## config.mk

```make
export PLATFORM = asap7
export DESIGN_NAME = systolic_mac_pe
export DESIGN_NICKNAME = d
export VERILOG_FILES = /design/src/rtl/systolic_pkg.sv /design/src/rtl/systolic_mac_sat.sv /design/src/rtl/systolic_mac_pe.sv
export SDC_FILE = /design/constraint.sdc
export NUM_CORES = 1
export LEC_CHECK = 0
export BUFFER_PORTS_ARGS = -buffer_cell BUFx2_ASAP7_75t_R
export CORE_MARGIN = 1
export CORE_UTILIZATION = 61
export CORNER = WC
export DETAILED_ROUTE_END_ITERATION = 8
export PLACE_DENSITY = 0.92
export SETUP_SLACK_MARGIN = 20.0
export SLEW_MARGIN = 5
export SYNTH_ARGS = -nofsm -noshare
export SYNTH_HDL_FRONTEND = slang
export SYNTH_HIERARCHICAL = 1
export SYNTH_MINIMUM_KEEP_SIZE = 0
export SYNTH_SLANG_ARGS = --single-unit
```

## constraint.sdc

```tcl
# times in ps, capacitances in fF
create_clock -name clk -period 1690 [get_ports clk]
set_input_delay 253.5 -clock clk [delete_from_list [all_inputs] [get_ports clk]]
set_output_delay 253.5 -clock clk [all_outputs]
set_load 2 [all_outputs]
```

## src/rtl/systolic_pkg.sv

```systemverilog
// Shared types and default widths for the systolic MAC processing element.
// Optional saturation is selected with SYSTOLIC_PE_SATURATE_EN.
package systolic_pkg;

    localparam int DEF_DATA_W = 8;
    localparam int DEF_ACC_W  = 24;

    typedef enum logic [1:0] {
        IDLE  = 2'd0,
        ACCUM = 2'd1,
        DRAIN = 2'd2
    } pe_state_t;

endpackage

```

## src/rtl/systolic_mac_sat.sv

```systemverilog
// Combinational signed multiply-accumulate with overflow detection.
// SYSTOLIC_PE_SATURATE_EN selects clamping; otherwise the sum wraps.
module systolic_mac_sat
    import systolic_pkg::*;
#(
    parameter int DATA_W = DEF_DATA_W,
    parameter int ACC_W  = DEF_ACC_W
) (
    input  logic [ACC_W-1:0]  acc,
    input  logic [DATA_W-1:0] a,
    input  logic [DATA_W-1:0] b,
    output logic [ACC_W-1:0]  sum,
    output logic              ovf
);

    localparam int PW = 2 * DATA_W;

    logic signed [PW-1:0]    prod;
    logic signed [ACC_W-1:0] prod_x;

    assign prod   = PW'($signed(a)) * PW'($signed(b));
    assign prod_x = ACC_W'(prod);

`ifdef SYSTOLIC_PE_SATURATE_EN
    // One guard bit: a mismatch with the sign bit means the true sum left range.
    logic signed [ACC_W:0] wide;

    assign wide = (ACC_W+1)'($signed(acc)) + (ACC_W+1)'(prod_x);

    always_comb begin
        sum = wide[ACC_W-1:0];
        ovf = wide[ACC_W] ^ wide[ACC_W-1];
        if (ovf) begin
            if (wide[ACC_W]) begin
                sum = {1'b1, {(ACC_W-1){1'b0}}};
            end else begin
                sum = {1'b0, {(ACC_W-1){1'b1}}};
            end
        end
    end
`else
    assign sum = acc + prod_x;
    assign ovf = 1'b0;
`endif

endmodule

```

## src/rtl/systolic_mac_pe.sv

```systemverilog
// Systolic array PE: operand forwarding, local MAC, daisy-chained drain.
// SYSTOLIC_PE_SATURATE_EN enables clamping and the sticky ovf flag.
module systolic_mac_pe
    import systolic_pkg::*;
#(
    parameter int DATA_W = DEF_DATA_W,
    parameter int ACC_W  = DEF_ACC_W
) (
    input  logic              clk,
    input  logic              rst_n,
    input  logic              ena,
    input  logic [DATA_W-1:0] a_in,
    input  logic              a_vld_in,
    output logic [DATA_W-1:0] a_out,
    output logic              a_vld_out,
    input  logic [DATA_W-1:0] b_in,
    input  logic              b_vld_in,
    output logic [DATA_W-1:0] b_out,
    output logic              b_vld_out,
    input  logic              clr,
    input  logic              drain,
    input  logic [ACC_W-1:0]  d_in,
    input  logic              d_vld_in,
    output logic [ACC_W-1:0]  d_out,
    output logic              d_vld_out,
    output logic              busy,
    output logic              ovf
);

    pe_state_t        state_q;
    pe_state_t        state_d;
    logic [ACC_W-1:0] acc_q;
    logic [ACC_W-1:0] acc_d;
    logic [ACC_W-1:0] sum;
    logic [ACC_W-1:0] d_out_d;
    logic             d_vld_d;
    logic             ovf_q;
    logic             ovf_d;
    logic             mac;
    logic             mac_ovf;

    systolic_mac_sat #(
        .DATA_W (DATA_W),
        .ACC_W  (ACC_W)
    ) u_mac (
        .acc (acc_q),
        .a   (a_in),
        .b   (b_in),
        .sum (sum),
        .ovf (mac_ovf)
    );

    assign mac  = a_vld_in & b_vld_in;
    assign busy = (state_q != IDLE);
    assign ovf  = ovf_q;

    always_ff @(posedge clk or negedge rst_n) begin
        if (!rst_n) begin
            a_out     <= '0;
            a_vld_out <= 1'b0;
            b_out     <= '0;
            b_vld_out <= 1'b0;
        end else if (ena) begin
            a_out     <= a_in;
            a_vld_out <= a_vld_in;
            b_out     <= b_in;
            b_vld_out <= b_vld_in;
        end
    end

    always_ff @(posedge clk or negedge rst_n) begin
        if (!rst_n) begin
            state_q   <= IDLE;
            acc_q     <= '0;
            ovf_q     <= 1'b0;
            d_out     <= '0;
            d_vld_out <= 1'b0;
        end else if (ena) begin
            state_q   <= state_d;
            acc_q     <= acc_d;
            ovf_q     <= ovf_d;
            d_out     <= d_out_d;
            d_vld_out <= d_vld_d;
        end
    end

    always_comb begin
        state_d = state_q;
        acc_d   = acc_q;
        ovf_d   = ovf_q;
        d_out_d = d_out;
        d_vld_d = 1'b0;
        if (clr) begin
            state_d = IDLE;
            acc_d   = '0;
            ovf_d   = 1'b0;
        end else begin
            unique case (state_q)
                IDLE, ACCUM: begin
                    if (mac) begin
                        acc_d   = sum;
                        ovf_d   = ovf_q | mac_ovf;
                        state_d = ACCUM;
                    end
                    // The drained value includes a MAC landing this cycle.
                    if (drain) begin
                        d_out_d = acc_d;
                        d_vld_d = 1'b1;
                        acc_d   = '0;
                        state_d = DRAIN;
                    end
                end
                DRAIN: begin
                    d_vld_d = d_vld_in;
                    if (d_vld_in) begin
                        d_out_d = d_in;
                    end else begin
                        state_d = IDLE;
                    end
                end
                default: begin
                    state_d = IDLE;
                end
            endcase
        end
    end

endmodule

```

==> out/results.ini, run 1 <==
[setup_path]
r2r-start = acc_q[0]
cp_data_required_time_ps = 1754
reg2reg_slack_ps = 543
cp_max_fo = 14
cp-end-kind = register
rr_worst_depth = 25
cp-start-kind = input port
timing.rr.end = d_out[23]
cp_data_arrival_time_ps = 1590
critical_path_class = in2reg

[sta]
rsz0062_at_grt = false
setup_violations = 0
worst_pin_slew_ps = 235
fin_crit_sh_pct = 90.3
hold_violations = 0
skew_ps = 6.33
period_minus_slack_ps = 1526
fmax_mhz = 655
slew_headroom_pct = 26.6
setup_tns_ps = 0
finalMaxSlewViolations = 0

[pwr]
irDropWorstVdd_mv = 1.09
p_leak_uw = 1.14
powerDensity_nw_per_um2 = 2570

[route]
ant_nets = 0
wl_mm = 1.94
drc = 0
drt_iter0_drc = 221
wl_per_cell_um = 1.79
via_per_inst = 7.12
drtPass1Iterations = 4
num_vias = 7732

[clocking]
cts_root_buffer = BUFx4
clkLatencyLatePin_ps = 94
post-cts-setup-buffers = 0
htreeDepth = 3
clkTransAtPathRegs_ps = 34
tritoncts = done
cts-hold-fix-buffers = 0
clock_path_buffers = 2
numCtsBuffers = 9
clock-sinks = 70
cts_resized = 0

[flow_run]
maxCapViolations = 0

[synth]
synth_cells = 879
synth_cell_type_count = 47
avgSynthCellArea_um2 = 0.125
ys.warnings.count = 33
syn_area_um2 = 110
ys_ff_latch = 70
async_reset_ff_share_pct = 100
ys_seq_area_share_pct = 24.1
synth_ff_type = DFFASRHQNx1

[cells_and_area]
mostFrequentLayoutCell = INVx1
drive_above_1_share_pct = 36.7
nNetsFinal = 1078
syn_to_final_growth_pct = 7.71
antenna_cells = 0
final_area_um2 = 119
final_cell_mix = 155 x INVx1, 99 x BUFx2, 87 x AND2x2

[worst_hold_path]
holdPathStages = 1
min_from = d_vld_out
hp-class = reg2reg
hold_end = d_vld_out

[die]
die_h_um = 15.4
start_util_pct = 62.1
rows = 49
die_w_um = 15.4
core_area_um2 = 177
io_pins = 93
die_area_um2 = 238

[place]
port_buffers = 92
postPlaceCellArea_um2 = 117
post-dp-hpwl_mm = 1.54
routabilityCongestion = 0.549

[outcome]
status = completed

[global_routing]
grt_max_degree = 38
grt_pass1_wl_mm = 3.33
grtUsageTotal_pct = 10.2
grt_overflow = 0
grt_pass1_vias = 7289

-- cells by family (layout without fill, tap and decap cells) --
logic type / Yosys count / in the layout / share of synthesized area [%]
AND/OR/NAND/NOR: 243 / 243 / 20.4
buffers and inverters: 233 / 273 / 12.3
AO/OA/AOI/OAI: 191 / 191 / 21.2
XOR/XNOR: 75 / 75 / 11.1
flip-flops: 70 / 70 / 24.1
adder cells (fa/ha/maj): 65 / 65 / 10.9
other: 2 / 71 / 0.0795
-- metal layers --
metal / global-route usage [%] / up-vias / wire length, um
M1: - / 2873 / -
M2: 23.8 / 4304 / 694
M3: 20.4 / 501 / 971
M4: 3.36 / 54 / 228
M5: 2.22 / 0 / 48
M6: 0 / 0 / 0
M7: 0 / - / 0
-- worst max-delay path: stages --
cell and delay [ps]:
BUFx2 52, NAND2x1 37, XNOR2x2 62, FAx1 99
XOR2x2 71, FAx1 103, INVx1 35, AND2x2 42
FAx1 44, INVx1 32, FAx1 103, INVx1 33
MAJx2 45, MAJx2 45, AO21x1 31, AND4x1 55
OA22x2 43, AO221x1 46, AND5x1 75, AND5x1 70
AO31x2 43, XOR2x1 32, AND3x1 44, AOI21x1 26
NAND2x1 25, AO32x1 40
-- registers in the layout, summed over array words and instances, names as in the netlist --
signal and cells:
b_out 8, ovf 1, b_vld_out 1, d_out 24, acc_q 24, a_out 8
d_vld_out 1, state_q 2, a_vld_out 1
-- area by class of cell --
type / count / area, um^2
sequential: 70 / 26.5
tap: 98 / 2.86
clock buffer: 13 / 1.71
inverter: 156 / 6.84
fill: 856 / 58.6
timing repair buffer: 101 / 7.39
tie: 71 / 3.11
clock inverter: 3 / 0.262
multi-input combinational: 574 / 69.9
-- synth_stat cells, types with 3 or more instances --
| master | number | area (um^2) |
|---|---|---|
| XNOR2x1 | 7 | 1.22 |
| DFFASRHQNx1 | 70 | 26.5 |
| FAx1 | 47 | 9.59 |
| OR2x2 | 8 | 0.700 |
| OA21x2 | 36 | 3.67 |
| AO21x1 | 30 | 2.62 |
| XNOR2x2 | 41 | 6.58 |
| OR3x1 | 9 | 0.787 |
| AO32x1 | 25 | 2.92 |
| OA22x2 | 10 | 1.46 |
| AND3x1 | 34 | 2.97 |
| OAI21x1 | 8 | 0.933 |
| NOR3x1 | 5 | 0.802 |
| MAJx2 | 18 | 2.36 |
| AND2x2 | 87 | 7.61 |
| AO31x2 | 5 | 1.17 |
| AND5x1 | 7 | 0.816 |
| AO22x1 | 5 | 0.656 |
| NAND2x1 | 59 | 5.16 |
| BUFx3 | 22 | 1.92 |
| OA211x2 | 4 | 0.467 |
| XOR2x2 | 24 | 3.85 |
| XOR2x1 | 3 | 0.525 |
| BUFx6f | 10 | 1.46 |
| OAI22x1 | 26 | 3.79 |
| INVx1 | 155 | 6.78 |
| NOR2x1 | 10 | 0.875 |
| BUFx2 | 43 | 3.13 |
| AOI21x1 | 29 | 3.38 |
| AND4x1 | 10 | 1.02 |
| AO221x1 | 3 | 0.437 |
| OR4x1 | 6 | 0.612 |
-- worst max path at each step --
stage / startpoint / to / slack [ps]
after global placement: b_in[1] / d_out[23] / 95
after detailed placement: b_in[0] / d_out[23] / 72
final: b_in[0] / d_out[23] / 164
after global routing: b_in[0] / d_out[23] / 115
after floorplan: b_in[0] / d_out[23] / 134
after CTS: b_in[0] / d_out[23] / 164
-- through the flow --
step           worst slack (ps)  power [uW]  cells  hold WS, ps  util (%)
2_1_floorplan               134         259    948         79.0         -
3_3_place_gp               94.8         271   1070         81.8      65.8
3_5_place_dp               71.8         275   1070         82.8      65.8
4_1_cts                     164         305   1086         83.1      66.9
5_1_grt                     115         317   1086         85.7      66.9
6_report                    164         305   1086         83.0      66.9
-- report_power, final --
group	internal, uW	leakage, uW	switching [uW]
combinational	119	0.958	112
sequential	39.2	0.145	2.99
clock	15.6	0.0351	14.5
Power figures use the tool's default switching activity.
==> inputs of run 2 (changes only) <==
Settings changed: REMOVE_ABC_BUFFERS set to 1.
==> run 2 against run 1 <==
Die area unchanged. Core utilization decreased by 0.24 points. Final area decreased by 0.36%. Combinational power about the same. Largest cell class unchanged. Critical path depth unchanged. Hold slack got worse by 1.4 ps. Sequential share of layout area increased by 0.080 points. Count of clock-buffer cells in the layout decreased by 1.
==> out/results.ini, run 2 (synthesized netlist as in run 1, its figures left out) <==
[outcome]
status = completed  ; unchanged

[sta]
setup_tns_ps = 0  ; unchanged
worst_pin_slew_ps = 259  ; was 235 ps
rsz0062_at_grt = false  ; unchanged
skew_ps = 7.42  ; was 6.33 ps
hold_violations = 0  ; unchanged
fin_crit_sh_pct = 89.7  ; was 90.3%
setup_violations = 0  ; unchanged
slew_headroom_pct = 19.2  ; was 26.6%
finalMaxSlewViolations = 0  ; unchanged
setup_ws_ps = 174  ; was 164 ps
hold_ws_ps = 81.6  ; was 83.0 ps
fmax_mhz = 660  ; was 655 MHz
period_minus_slack_ps = 1516  ; was 1526 ps

[global_routing]
grt_pass1_wl_mm = 3.29  ; was 3.33 mm
grt_overflow = 0  ; unchanged
grt_pass1_vias = 7506  ; was 7289
grtUsageTotal_pct = 10.1  ; was 10.2%
grt_max_degree = 49  ; was 38

[clocking]
post-cts-setup-buffers = 0  ; unchanged
numCtsBuffers = 9  ; unchanged
clock_path_buffers = 2  ; unchanged
clkTransAtPathRegs_ps = 38  ; was 34 ps
cts-hold-fix-buffers = 0  ; unchanged
cts_resized = 0  ; unchanged
htreeDepth = 3  ; unchanged
tritoncts = done  ; unchanged
clkLatencyLatePin_ps = 96  ; was 94 ps
clock-sinks = 70  ; unchanged
cts_root_buffer = BUFx4  ; unchanged

[cells_and_area]
antenna_cells = 0  ; unchanged
fill_cells = 864  ; was 856
syn_to_final_growth_pct = 7.32  ; was 7.71%
drive_above_1_share_pct = 36.4  ; was 36.7%
final_cell_mix = 155 x INVx1, 94 x BUFx2, 87 x AND2x2  ; was 155 x INVx1, 99 x BUFx2, 87 x AND2x2
final_area_um2 = 118  ; was 119 um^2
mostFrequentLayoutCell = INVx1  ; unchanged
largest_registers = acc_q x24, d_out x24  ; unchanged
nNetsFinal = 1074  ; was 1078

[route]
drt_iter0_drc = 161  ; was 221
via_per_inst = 7.10  ; was 7.12
wl_per_cell_um = 1.80  ; was 1.79 um
wl_mm = 1.94  ; about the same
drtPass1Iterations = 4  ; unchanged
route.m4.wl_um = 163  ; was 228 um
num_vias = 7670  ; was 7732
m2_length_um = 619  ; was 694 um
drc = 0  ; unchanged
ant_nets = 0  ; unchanged
wl_m3_mm = 1.09  ; was 971 um

[setup_path]
cp_max_fo = 18  ; was 14
cp_data_arrival_time_ps = 1578  ; was 1590 ps
critical_path_class = in2reg  ; unchanged
r2r-start = acc_q[0]  ; unchanged
startpoint = b_in[1]  ; was b_in[0]
cp-end-kind = register  ; unchanged
cp_data_required_time_ps = 1752  ; was 1754 ps
critPathSlowestCell = FAx1  ; unchanged
cpPeakStageDelay_ps = 100  ; was 103 ps
cp_common_cell = FAx1  ; unchanged
cp-start-kind = input port  ; unchanged

[die]
core_area_um2 = 177  ; unchanged
die_h_um = 15.4  ; unchanged
die_area_um2 = 238  ; unchanged
rows = 49  ; unchanged
die_w_um = 15.4  ; unchanged
io_pins = 93  ; unchanged
start_util_pct = 62.1  ; unchanged

[pwr]
p_leak_uw = 1.13  ; was 1.14 uW
powerDensity_nw_per_um2 = 2580  ; was 2570 nW/um^2
irDropWorstVdd_mv = 1.04  ; was 1.09 mV

[place]
port_buffers = 92  ; unchanged
post-dp-hpwl_mm = 1.50  ; was 1.54 mm
place_ws_ps = 78.6  ; was 71.8 ps
postPlaceCellArea_um2 = 116  ; was 117 um^2
routabilityCongestion = 0.559  ; was 0.549

[worst_hold_path]
min_from = acc_q[9]  ; was d_vld_out
hp-class = reg2reg  ; unchanged

[flow_run]
maxCapViolations = 0  ; unchanged

run 2: stage by stage:
step | cells | util, % | total power, uW
final | 1081 | 66.7 | 304
after global routing | 1081 | 66.7 | 318
after CTS | 1081 | 66.7 | 305
after detailed placement | 1066 | 65.7 | 276
after global placement | 1066 | 65.7 | 272
after floorplan | 871 | - | 248
run 2: area by class of cell:
class / instances / area, um^2 / share of cell area, %
clock buffer: 12 / 1.53 / 1.30
clock inverter: 3 / 0.292 / 0.247
inverter: 156 / 6.84 / 5.79
multi-input combinational: 574 / 69.9 / 59.1
sequential: 70 / 26.5 / 22.5
tap: 98 / 2.86 / 2.42
tie: 71 / 3.11 / 2.63
timing repair buffer: 97 / 7.12 / 6.02
run 2: worst max-delay path: cells and delay by family:
kind	cells	cell delay, ps
buffers and inverters	4	158
XOR/XNOR	3	156
AND/OR/NAND/NOR	7	350
adder cells (fa/ha/maj)	6	425
AO/OA/AOI/OAI	6	228
run 2: where the power goes:
part           total (uW)  internal [uW]  leakage, uW  switching, uW
Clock                29.2           14.1       0.0325           15.1
Sequential           42.4           39.2        0.145           3.03
Combinational         233            119        0.954            113
run 2: final timing paths:
| path | end | slack, ps | cells past startpoint |
|---|---|---|---|
| setup / recovery | d_out[23] | 174 | 26 |
| hold / removal | acc_q[9] | 82 | 1 |
| setup reg to reg | d_out[23] | 576 | 25 |
| hold reg to reg | acc_q[9] | 82 | 1 |
| max in group asynchronous | acc_q[22] | 1322 | 2 |
| min in group asynchronous | acc_q[18] | 174 | 1 |
run 2: routing by layer:
layer	share of wire [%]	GRT usage, %	vias to the layer above
M7	0	0	-
M6	0	0	0
M5	3.4	2.88	0
M4	8.4	2.64	62
M3	56	23.3	469
M2	32	20.1	4274
M1	-	-	2865
==> inputs of run 3 (changes only) <==
Clock period 1690 ps to 1730 ps, I/O delays scaled along.
==> run 3 against run 2 <==
Via count hardly changed. Flip-flop and latch count unchanged. Critical path depth decreased by 1. Sequential share of layout area is the same. Clock skew rose by 1.4 ps. Power decreased by 3.9%. Worst setup slack improved by 29 ps. Count of clock-buffer cells in the layout fell by 2. Global-route usage fell by 0.22 points. Non-clock buffer count up 1. Die area unchanged. Hold slack got worse by 0.32 ps. Largest cell class unchanged. Highest routed layer unchanged.
==> out/results.ini, run 3 (synthesized netlist as in run 1, its figures left out) <==
[outcome]
status = completed  ; unchanged

[cells_and_area]
largest_registers = acc_q x24, d_out x24  ; unchanged
nNetsFinal = 1075  ; was 1074
syn_to_final_growth_pct = 7.32  ; unchanged
final_cell_mix = 155 x INVx1, 96 x BUFx2, 87 x AND2x2  ; was 155 x INVx1, 94 x BUFx2, 87 x AND2x2
fill_cells = 842  ; was 864
final_cells = 1083  ; was 1081
drive_above_1_share_pct = 36.5  ; was 36.4%
mostFrequentLayoutCell = INVx1  ; unchanged
utilization_pct = 66.7  ; unchanged
antenna_cells = 0  ; unchanged

[sta]
period_minus_slack_ps = 1526
skew_ps = 8.79  ; was 7.42 ps
fmax_mhz = 655
slew_headroom_pct = 30.4  ; was 19.2%
setup_tns_ps = 0  ; unchanged
worst_pin_slew_ps = 223  ; was 259 ps
fin_crit_sh_pct = 88.2
finalMaxSlewViolations = 0  ; unchanged
rsz0062_at_grt = false  ; unchanged
setup_violations = 0  ; unchanged
hold_violations = 0  ; unchanged

[place]
routabilityCongestion = 0.555  ; was 0.559
place_inst = 1067  ; was 1066
post-dp-hpwl_mm = 1.48  ; was 1.50 mm
port_buffers = 92  ; unchanged

[clocking]
numCtsBuffers = 9  ; unchanged
clkTransAtPathRegs_ps = 39  ; was 38 ps
cts-hold-fix-buffers = 0  ; unchanged
clock-sinks = 70  ; unchanged
tritoncts = done  ; unchanged
clkLatencyLatePin_ps = 96  ; about the same
clock_path_buffers = 2  ; unchanged
htreeDepth = 3  ; unchanged
cts_resized = 0  ; unchanged
cts_root_buffer = BUFx4  ; unchanged
post-cts-setup-buffers = 0  ; unchanged

[worst_hold_path]
hp-class = reg2reg  ; unchanged

[pwr]
p_int_uw = 164  ; was 173 uW
power_frac_comb_pct = 77.5  ; was 76.5%
powerDensity_nw_per_um2 = 2480  ; was 2580 nW/um^2
netSwitchingFraction_pct = 43.5  ; was 43.0%
p_switching_uw = 127  ; was 131 uW
p_clk_share_pct = 8.3  ; was 9.6%
power.total_uw = 293  ; was 304 uW
irDropWorstVdd_mv = 0.973  ; was 1.04 mV
p_leak_uw = 1.12  ; was 1.13 uW
p_seq_share_pct = 14.1  ; was 13.9%

[setup_path]
critical_path_class = in2reg  ; unchanged
cp-start-kind = input port  ; unchanged
cp_data_required_time_ps = 1796  ; was 1752 ps
cp-end-kind = register  ; unchanged
cp_max_fo = 18  ; unchanged
cp_data_arrival_time_ps = 1592  ; was 1578 ps
reg2reg_slack_ps = 621  ; was 576 ps

[die]
die_h_um = 15.4  ; unchanged
die_w_um = 15.4  ; unchanged
start_util_pct = 62.1  ; unchanged
die_area_um2 = 238  ; unchanged
rows = 49  ; unchanged
io_pins = 93  ; unchanged
core_area_um2 = 177  ; unchanged

[global_routing]
grtUsageTotal_pct = 9.93  ; was 10.1%
grt_pass1_vias = 7299  ; was 7506
grt_max_degree = 47  ; was 49
grt_overflow = 0  ; unchanged
grt_pass1_wl_mm = 3.22  ; was 3.29 mm

[route]
via_per_inst = 7.08  ; was 7.10
drc = 0  ; unchanged
wl_per_cell_um = 1.76  ; was 1.80 um
wl_mm = 1.91  ; was 1.94 mm
drt_iter0_drc = 123  ; was 161
drtPass1Iterations = 4  ; unchanged
ant_nets = 0  ; unchanged
num_vias = 7666  ; was 7670

[flow_run]
maxCapViolations = 0  ; unchanged

==> run 3: path summary, 6_finish.rpt <==
kind,start,to,depth (start not counted)
hold / removal,acc_q[15],acc_q[15],1
max in group asynchronous,rst_n,acc_q[5],2
setup / recovery,b_in[1],d_out[23],25
setup reg to reg,acc_q[0],d_out[23],25
hold reg to reg,acc_q[15],acc_q[15],1
min in group asynchronous,rst_n,a_out[7],1
==> run 3: power by group through the flow <==
| stage | clock (uW) | combinational, uW | sequential, uW |
|---|---|---|---|
| 6_report | 24.4 | 227 | 41.4 |
| 5_1_grt | 25.8 | 238 | 41.7 |
| 4_1_cts | 24.7 | 227 | 41.4 |
| 3_5_place_dp | 0 | 226 | 42.3 |
| 3_3_place_gp | 0 | 224 | 42.1 |
| 2_1_floorplan | 0 | 200 | 41.8 |
==> run 3: critical path: stages <==
cell	delay, ps
BUFx2	62
AND2x2	46
XNOR2x2	55
FAx1	98
XOR2x2	71
FAx1	106
INVx1	36
AND2x2	39
FAx1	125
INVx1	42
MAJx2	44
MAJx2	39
MAJx2	45
AO21x1	31
AND4x1	56
OA22x2	45
AO221x1	45
AND5x1	74
AND5x1	69
AO31x2	42
XOR2x1	30
AND3x1	41
AOI21x1	23
NAND2x1	24
AO32x1	41
==> run 3: metal layers <==
layer  global-route usage (%)  up-vias  wire length, um
M3                       22.3      439             1050
M1                          -     2865                -
M2                       20.3     4299              626
M7                          0        -                0
M5                       2.61        0               62
M6                          0        0                0
M4                       2.69       63              165
==> run 3: final cells by class <==
type	count	area, um^2	share of cell area (%)
tie cells	71	3.11	2.63
multi-input cells	574	69.9	59.1
clock inverters	6	0.758	0.642
flip-flops and latches	70	26.5	22.5
well taps	98	2.86	2.42
repair buffers	98	7.19	6.08
clock buffers	10	0.991	0.839
inverters	156	6.84	5.79
==> run 3: stage by stage <==
step,setup WS (ps),hold WS (ps),cell area (um^2)
after floorplan,254,79.5,106
after global placement,136,81.8,116
after detailed placement,109,82.5,116
after CTS,212,81.9,118
after global routing,159,83.5,118
final,204,81.3,118
